$ cat src/rtl/tuner_lock_seq.sv
// rtl/tuner_lock_seq.sv - search-then-lock sequencer for a ring tuner
// Drives a peak search, locks to a chosen peak, and resumes or re-searches on lock loss.
module tuner_lock_seq #(
  parameter int DAC_WIDTH  = 8,
  parameter int ADC_WIDTH  = 8,
  parameter int NUM_TARGET = 4,
  localparam int SEL_W     = (NUM_TARGET > 1) ? $clog2(NUM_TARGET) : 1,
  localparam int CNT_W     = SEL_W + 1
) (
  input  logic                                 i_clk,
  input  logic                                 i_rst_n,
  input  logic                                 i_start,
  input  logic                                 i_abort,
  input  logic [SEL_W-1:0]                     i_cfg_peak_sel,
  input  logic [3:0]                           i_cfg_retry_max,
  output logic                                 o_search_trig_val,
  input  logic                                 i_search_trig_rdy,
  input  logic                                 i_search_peaks_val,
  output logic                                 o_search_peaks_rdy,
  input  logic [NUM_TARGET-1:0][DAC_WIDTH-1:0] i_search_ring_tune_peaks,
  input  logic [NUM_TARGET-1:0][ADC_WIDTH-1:0] i_search_pwr_peaks,
  input  logic [CNT_W-1:0]                     i_search_peaks_cnt,
  output logic                                 o_lock_trig_val,
  input  logic                                 i_lock_trig_rdy,
  input  logic                                 i_lock_intr_val,
  output logic                                 o_lock_intr_rdy,
  output logic                                 o_lock_resume_val,
  input  logic                                 i_lock_resume_rdy,
  output logic [DAC_WIDTH-1:0]                 o_cfg_ring_tune_peak,
  output logic [ADC_WIDTH-1:0]                 o_cfg_pwr_peak,
  output logic [2:0]                           o_state,
  output logic                                 o_locked,
  output logic                                 o_err,
  output logic [3:0]                           o_retry_cnt,
  output logic [3:0]                           o_intr_cnt
);

  typedef enum logic [2:0] {
    IDLE   = 3'd0,
    S_TRIG = 3'd1,
    S_WAIT = 3'd2,
    L_TRIG = 3'd3,
    LOCKED = 3'd4,
    RESUME = 3'd5,
    ERR    = 3'd6
  } state_t;

  state_t state, next_state;

  logic clr_all, inc_retry, set_err, clr_intr, inc_intr, capture, fail;
  logic peak_valid;
  logic search_trig_val_d, search_peaks_rdy_d, lock_trig_val_d;
  logic lock_intr_rdy_d, lock_resume_val_d, locked_d;

  assign peak_valid = ({1'b0, i_cfg_peak_sel} < i_search_peaks_cnt);
  assign o_state    = state;

  // Handshake outputs are flops loaded from next_state, so they carry no input-to-output path.
  always_ff @(posedge i_clk or negedge i_rst_n) begin
    if (!i_rst_n) begin
      state                <= IDLE;
      o_search_trig_val    <= 1'b0;
      o_search_peaks_rdy   <= 1'b0;
      o_lock_trig_val      <= 1'b0;
      o_lock_intr_rdy      <= 1'b0;
      o_lock_resume_val    <= 1'b0;
      o_locked             <= 1'b0;
      o_err                <= 1'b0;
      o_retry_cnt          <= 4'd0;
      o_intr_cnt           <= 4'd0;
      o_cfg_ring_tune_peak <= '0;
      o_cfg_pwr_peak       <= '0;
    end else begin
      state              <= next_state;
      o_search_trig_val  <= search_trig_val_d;
      o_search_peaks_rdy <= search_peaks_rdy_d;
      o_lock_trig_val    <= lock_trig_val_d;
      o_lock_intr_rdy    <= lock_intr_rdy_d;
      o_lock_resume_val  <= lock_resume_val_d;
      o_locked           <= locked_d;
      if (clr_all) begin
        o_retry_cnt <= 4'd0;
        o_intr_cnt  <= 4'd0;
        o_err       <= 1'b0;
      end
      if (inc_retry) o_retry_cnt <= o_retry_cnt + 4'd1;
      if (set_err) o_err <= 1'b1;
      if (clr_intr) o_intr_cnt <= 4'd0;
      if (inc_intr && (o_intr_cnt != 4'hf)) o_intr_cnt <= o_intr_cnt + 4'd1;
      if (capture) begin
        o_cfg_ring_tune_peak <= i_search_ring_tune_peaks[i_cfg_peak_sel];
        o_cfg_pwr_peak       <= i_search_pwr_peaks[i_cfg_peak_sel];
      end
    end
  end

  always_comb begin
    next_state = state;
    clr_all    = 1'b0;
    inc_retry  = 1'b0;
    set_err    = 1'b0;
    clr_intr   = 1'b0;
    inc_intr   = 1'b0;
    capture    = 1'b0;
    fail       = 1'b0;
    case (state)
      IDLE, ERR: begin
        if (i_start) begin
          clr_all    = 1'b1;
          next_state = S_TRIG;
        end
      end
      S_TRIG: if (i_search_trig_rdy) next_state = S_WAIT;
      S_WAIT: begin
        if (i_search_peaks_val) begin
          if (peak_valid) begin
            capture    = 1'b1;
            next_state = L_TRIG;
          end else begin
            fail = 1'b1;
          end
        end
      end
      L_TRIG: begin
        if (i_lock_trig_rdy) begin
          clr_intr   = 1'b1;
          next_state = LOCKED;
        end
      end
      LOCKED: begin
        if (i_lock_intr_val) begin
          inc_intr = 1'b1;
          if (o_intr_cnt < i_cfg_retry_max) next_state = RESUME;
          else fail = 1'b1;
        end
      end
      RESUME: if (i_lock_resume_rdy) next_state = LOCKED;
      default: next_state = IDLE;
    endcase
    // A failed search spends one retry, or ends in ERR once the budget is used up.
    if (fail) begin
      if (o_retry_cnt < i_cfg_retry_max) begin
        inc_retry  = 1'b1;
        next_state = S_TRIG;
      end else begin
        set_err    = 1'b1;
        next_state = ERR;
      end
    end
    if (i_abort) begin
      next_state = IDLE;
      clr_all    = 1'b0;
      inc_retry  = 1'b0;
      set_err    = 1'b0;
      clr_intr   = 1'b0;
      inc_intr   = 1'b0;
      capture    = 1'b0;
    end
  end

  always_comb begin
    search_trig_val_d  = (next_state == S_TRIG);
    search_peaks_rdy_d = (next_state == S_WAIT);
    lock_trig_val_d    = (next_state == L_TRIG);
    lock_intr_rdy_d    = (next_state == LOCKED);
    lock_resume_val_d  = (next_state == RESUME);
    locked_d           = (next_state == LOCKED);
  end

endmodule

$ cat config.mk
export PLATFORM = ihp-sg13g2
export DESIGN_NAME = tuner_lock_seq
export DESIGN_NICKNAME = d
export VERILOG_FILES = /design/src/rtl/tuner_lock_seq.sv
export SDC_FILE = /design/constraint.sdc
export NUM_CORES = 1
export LEC_CHECK = 0
export ABC_AREA = 1
export BUFFER_PORTS_ARGS = -buffer_cell sg13g2_buf_2
export CORE_UTILIZATION = 50
export CTS_BUF_LIST = sg13g2_buf_2 sg13g2_buf_4 sg13g2_buf_8
export DETAILED_ROUTE_END_ITERATION = 6
export PLACE_DENSITY_LB_ADDON = 0.05
export REMOVE_ABC_BUFFERS = 1
export SYNTH_ARGS = -nofsm -noshare
export SYNTH_HDL_FRONTEND = slang
export SYNTH_SLANG_ARGS = --single-unit
$ cat constraint.sdc
create_clock -name i_clk -period 1.5 [get_ports i_clk]
set_input_delay 0 -clock i_clk [delete_from_list [all_inputs] [get_ports i_clk]]
set_output_delay 0 -clock i_clk [all_outputs]
set_load 0.05 [all_outputs]
==> metrics.txt, run 1 <==
outcome=completed; Ys Warns=1; setup TNS=0 ns; mean area per synthesized cell=13.6 um^2; maximum clock path buffer count=2; vias in the first global route=roughly 2300; ANT cells=0; die area=between 15000 and 20000 um^2; required time of the worst setup path=~1.6 ns; worst skew pair latency=roughly 0.22 ns; H-tree Lvls=3; Finish-stage setup viols=0; FF+latch area=1620 um^2; detailed-route via count=2267; Max Fclk=between 700 and 800 MHz; vias per std cell=roughly 5.3; core area=about 7700 um^2; CTS tree=built; Mapped Cells=around 290; Leak=between 0.15 and 0.2 uW; Seq cells post-synth=33; multi-input logic area=1950 um^2; CP Launch Type=flip-flop; number of port buffers=115; CTS Buf Count=9; Max Cap Viol=0; Clk pin slew, worst setup/hold paths=0.04 ns; Max FO, Critical Path=8; Die Y=124 um; drc violations=0; max-fanout violation count=0; Initial Utilization=roughly half; Final Critical Period=between 1 and 1.5 ns; Yosys top cell by area=dfrbpq_1; Post-Synthesis Cell Area=a little under 4000 um^2; DRT antenna net count=0; Hold Slack=roughly 0.014 ns; Worst Setup SP=o_state[2]; Area growth syn-to-layout=32.0%; Post-DP HPWL=8020 um; Final period util=83.9%; Clock Sink Count=33; Crit. End Element=flip-flop; fin nets=just over 500; layout cell share with drive strength beyond 1=between 30 and 40%; initial antenna violation count=0; Pre-antenna DRT Iters=4; Synth top area share=41.2%; largest net degree at the start of global routing=9; Final Hold Fails=0; Post-synth top cells=o21ai_1, nor2_1, dfrbpq_1, inv_1, nand2_1; top cells by area, synth=dfrbpq_1, o21ai_1, mux2_1; Crit Path Category=flip-flop to flip-flop; RSZ-0062 raised after global routing=false; first-pass GRT wire length=14800 um; postcts setup bufs=0; Site Rows=23; Layout Utilization=a little under 70%; pwr dens=about 620 nW/um^2; WL/cell=about 22 um; drt total wl=between 9000 and 10000 um; sequential fraction of the synthesis area=41.2%; Die X-Extent=124 um; All-Layer GR Usage=~8.6%; VDD IR-drop max=0.00520 V; ys flop type=dfrbpq_1; RR Startpoint=o_state[2]; Worst slew margin=between 90% and 100%; top-count cell post-synth=o21ai_1; Root Driver=buf_4; drt first-iter violations=91; filler instances=422; HP Class=input port to asynchronous set/reset pin; Final Max Slew Viols=0; critical path arrival=approximately 1.4 ns; Hold Buf Count CTS=1; PostCTS Resize Cnt=0; clock skew=0.00382 ns; GP Congestion=0.533; io pins=around 120; post-synth cell types=29; gr ovfl total=0; slew at the pin closest to its max-slew limit=0.224 ns; Tapcell Cnt=0
==> area by class of cell <==
cell class	instances	share of cell area, %
clock buffer	9	2.52
multi-input combinational	205	37.6
clock inverter	7	0.735
sequential	33	31.2
timing repair buffer	136	23.3
inverter	39	4.66
==> cells by family (layout without fill, tap and decap cells) <==
family / after synthesis / count (layout) / share of synthesized area [%]
buffers and inverters: 51 / 191 / 9.24
AOI/OAI and AO/OA: 78 / 78 / 18.2
xor gates and xnor gates: 3 / 3 / 1.11
DFF: 33 / 33 / 41.2
and+or+nand+nor: 108 / 108 / 22.9
muxes: 16 / 16 / 7.39
==> path summary, 6_finish.rpt <==
path	to	slack (ns)	cells after the start
hold / removal	o_retry_cnt[0]	0.01	1
min in group i_clk	o_cfg_ring_tune_peak[7]	0.07	4
setup reg to reg	o_intr_cnt[1]	0.24	8
max in group asynchronous	o_cfg_pwr_peak[7]	1.04	3
hold reg to reg	o_cfg_ring_tune_peak[7]	0.32	1
setup / recovery	o_intr_cnt[1]	0.24	8
==> layout by cell type, fill, tap and decap left out, drive strengths merged <==
| master | n |
|---|---|
| xnor2 | 1 |
| buf | 144 |
| nor4 | 2 |
| nand2 | 33 |
| nand4 | 3 |
| nor2b | 5 |
| nor3 | 4 |
| o21ai | 53 |
| xor2 | 2 |
| and2 | 1 |
| mux2 | 16 |
| nor2 | 43 |
| nand3b | 1 |
| dfrbpq | 33 |
| dlygate4sd3 | 1 |
| nand2b | 4 |
| inv | 46 |
| nand3 | 12 |
| a21oi | 25 |
==> flip-flops by register name, summed over array words and instances (netlist names) <==
| name | count |
|---|---|
| o_search_trig_val | 1 |
| o_intr_cnt | 4 |
| o_err | 1 |
| o_lock_trig_val | 1 |
| o_search_peaks_rdy | 1 |
| o_lock_resume_val | 1 |
| o_state | 3 |
| o_retry_cnt | 4 |
| o_cfg_pwr_peak | 8 |
| o_cfg_ring_tune_peak | 8 |
| o_locked | 1 |
==> where the power goes <==
group	switching, uW	total (uW)	internal [uW]
combinational	746	1130	382
clock	226	460	234
sequential	94.3	1650	1550
total	1070	3240	2170
==> stage by stage <==
step	setup WS (ns)	area, um^2	total power [uW]	instances
2_1_floorplan	0.197	3800	2390	277
3_3_place_gp	0.272	5000	2780	412
3_5_place_dp	0.245	5000	2800	412
4_1_cts	0.233	5180	3260	429
5_1_grt	0.143	5180	3390	429
6_report	0.241	5180	3240	429
==> routing by layer <==
layer | GRT usage [%] | routed length, um | up-vias
Metal5 | 0 | 0 | -
Metal4 | 0 | 142 | 0
Metal3 | 12.7 | 3850 | 30
Metal2 | 23.3 | 5650 | 984
Metal1 | - | - | 1253
==> worst max-delay path: stages, from the launching register on <==
cell and delay (ns):
dfrbpq_1 0.28, nand3_1 0.14, nand2_1 0.06, nand2_1 0.11
o21ai_1 0.20, nor2b_1 0.11, nor2_1 0.10, nor2_1 0.05
nor3_1 0.08
No activity file was read; power rests on OpenSTA's default activity.
==> run 2, diff against run 1 <==
==> constraint.sdc (replaced) <==
create_clock -name i_clk -period 1.24 [get_ports i_clk]
set_input_delay 0 -clock i_clk [delete_from_list [all_inputs] [get_ports i_clk]]
set_output_delay 0 -clock i_clk [all_outputs]
set_load 0.05 [all_outputs]
==> run 2 against run 1 <==
Net effect:
- worst hold slack improved by 0.052 ns
- count of clock-buffer cells in the layout unchanged
- design area rose by 1.4%
- maximum frequency grew 9.1%
- combinational power increased by 21%
- sequential share of layout area is 0.33 points lower
- power up 21%
- final cell count is 1.6% higher
- clock power increased by 20%
- register-to-register slack worse by 0.15 ns
- non-clock buffer count grew 7
- via count fell by 0.18%
- critical endpoint is now o_search_trig_val
- largest cell class unchanged
==> metrics.txt, run 2 (synthesized netlist as in run 1, its figures left out) <==
most used cell, CP=nand2_2; die area=between 15000 and 20000 um^2; pwr dens=between 700 and 800 nW/um^2; Worst slew margin=about nine tenths; detailed-route via count=2263; critical path depth in cells=9; slew at the pin closest to its max-slew limit=~0.24 ns; Final Hold Fails=0; vias in the first global route=2292; CTS Buf Count=9; Final period util=between 90 and 100%; HP Class=input port to flip-flop; combinational share of power=a little over a third; GP Congestion=0.539; io pins=between 100 and 150; multi-input logic area=1960 um^2; required time of the worst setup path=roughly 1.3 ns; Worst Path Buf+Inv=2; DRT antenna net count=0; Metal4 routed WL=between 150 and 200 um; Post-DP HPWL=around 8100 um; largest net degree at the start of global routing=9; CP Launch Type=flip-flop; commonest non-fill, non-tap cell in the layout=buf_2; Final Critical Period=roughly 1.2 ns; commonest non-fill, non-tap cells in the layout=buf_2, o21ai_1, inv_1; Clock Sink Count=33; switching power=about 1300 uW; vias per std cell=a little over 5; fin nets=513; internal power=approximately 2600 uW; max-fanout violation count=0; H-tree Lvls=3; Area growth syn-to-layout=33.9%; worst r2r path cells=9; drc violations=0; Max FO, Critical Path=8; Worst Setup SP=o_state[2]; Site Rows=23; Tot Pwr=about 3900 uW; Leak=0.181 uW; Final Max Slew Viols=0; ANT cells=0; Flop pwr share=between 50 and 60%; Pre-antenna DRT Iters=4; Max Cap Viol=0; wl on Metal2=roughly 5700 um; critical path arrival=roughly 1.3 ns; RR Startpoint=o_state[2]; RR Endpoint=o_search_trig_val; Final WS setup=0.0862 ns; drt first-iter violations=95; CP peak stage delay=~0.24 ns; WL Metal3=around 3800 um; worst slack, placed=roughly 0.02 ns; Tapcell Cnt=0; Critical-path top delay cell=dfrbpq_2; number of port buffers=115; WL/cell=22.1 um; filler instances=slightly above 400; VDD IR-drop max=slightly below 0.008 V; Initial Utilization=between 50% and 60%; CTS tree=built; first-pass GRT wire length=between 10000 and 15000 um; Crit Path Category=flip-flop to flip-flop; CP cell instances=nand4_1 > inv_1 > nand2_2 > nand2_2 > nand2_2 > buf_1 > a21oi_2 > nand2_1 > nor2b_1; maximum clock path buffer count=2; Root Driver=buf_4; Clk pwr share=between 10% and 20%; Die X-Extent=between 100 and 150 um; Max Fclk=867 MHz; Finish-stage setup viols=0; All-Layer GR Usage=approximately 8.6%; core area=between 7000 and 8000 um^2; biggest regs=o_cfg_pwr_peak x8, o_cfg_ring_tune_peak x8; Clk pin slew, worst setup/hold paths=roughly 0.04 ns; layout cell share with drive strength beyond 1=between 30% and 40%; FF+latch area=approximately 1600 um^2; Crit. End Element=flip-flop; worst skew pair latency=0.22 ns; drt total wl=around 9700 um; Die Y=124 um; sw frac=between 30% and 40%; CP Capture Point=o_search_trig_val; Worst path top cell family by delay=simple AND/OR/NAND/NOR gates; clock skew=0.00488 ns; outcome=completed; setup slack, reg-to-reg=~0.086 ns; initial antenna violation count=0; gr ovfl total=0
==> run 2: cell types whose count changed in the layout (fill, tap and decap cells not counted), sizes merged <==
cell / previous run / this run
buf: 144 / 150
dlygate4sd3: 1 / 2
==> run 2: power by group through the flow <==
stage	Clock [uW]	Combinational, uW	Sequential (uW)
2_1_floorplan	0	374	2520
3_5_place_dp	0	1370	2010
5_1_grt	618	1460	2020
3_3_place_gp	0	1350	2010
4_1_cts	562	1370	2000
6_report	551	1370	2000
==> run 2: worst min-delay path by stage <==
stage	start	to	slack, ns	cells past startpoint
2_1_floorplan	i_abort	o_state[0]	0.06	1
3_3_place_gp	i_abort	o_state[0]	0.22	2
3_5_place_dp	i_abort	o_state[0]	0.22	2
4_1_cts	i_rst_n	o_state[1]	0.004	1
5_1_grt	i_search_ring_tune_peaks[24]	o_cfg_ring_tune_peak[0]	0.05	4
6_report	i_search_ring_tune_peaks[27]	o_cfg_ring_tune_peak[3]	0.07	4
==> run 2: stage by stage <==
stage                     setup TNS, ns  instances  utilization (%)  instance area (um^2)  hold slack [ns]
after floorplan                   -1.01        277                -                  3800           0.0621
after global placement                0        414             65.2                  5010            0.221
after detailed placement              0        414             65.2                  5010            0.218
after CTS                             0        432             67.7                  5200          0.00403
after global routing            -0.0118        436             68.5                  5260           0.0537
final                                 0        436             68.5                  5260           0.0659
==> run 2: final cells by class <==
| cell class | count | share of cell area (%) |
|---|---|---|
| Multi-Input combinational cell | 205 | 37.2 |
| Sequential cell | 33 | 30.9 |
| Timing Repair Buffer | 143 | 24.1 |
| Inverter | 39 | 4.59 |
| Clock buffer | 9 | 2.49 |
| Clock inverter | 7 | 0.725 |
==> run 2: routing by layer <==
layer   share of wire [%]  vias to the layer above  GRT usage, %
Metal5                  0                        -             0
Metal2                 59                      967          23.8
Metal3                 40                       30          12.1
Metal4                1.9                        0         0.246
Metal1                  -                     1266             -
==> run 2: worst register-to-register path, stage by stage, from the launching register on <==
cell      delay (ns)
dfrbpq_2        0.24
nand4_1         0.21
inv_1           0.08
nand2_2         0.07
nand2_2         0.05
nand2_2         0.08
buf_1           0.09
a21oi_2         0.09
nand2_1         0.07
nor2b_1         0.06
==> run 2: repair_timing <==
item                       4_1_cts  5_1_grt
pin swaps                        1        4
setup endpoints to repair        1       20
gates resized for setup          0        6
cloned                           0        0
setup buffers                    1        3
hold endpoints to repair         1        1
hold buffers                     1        1
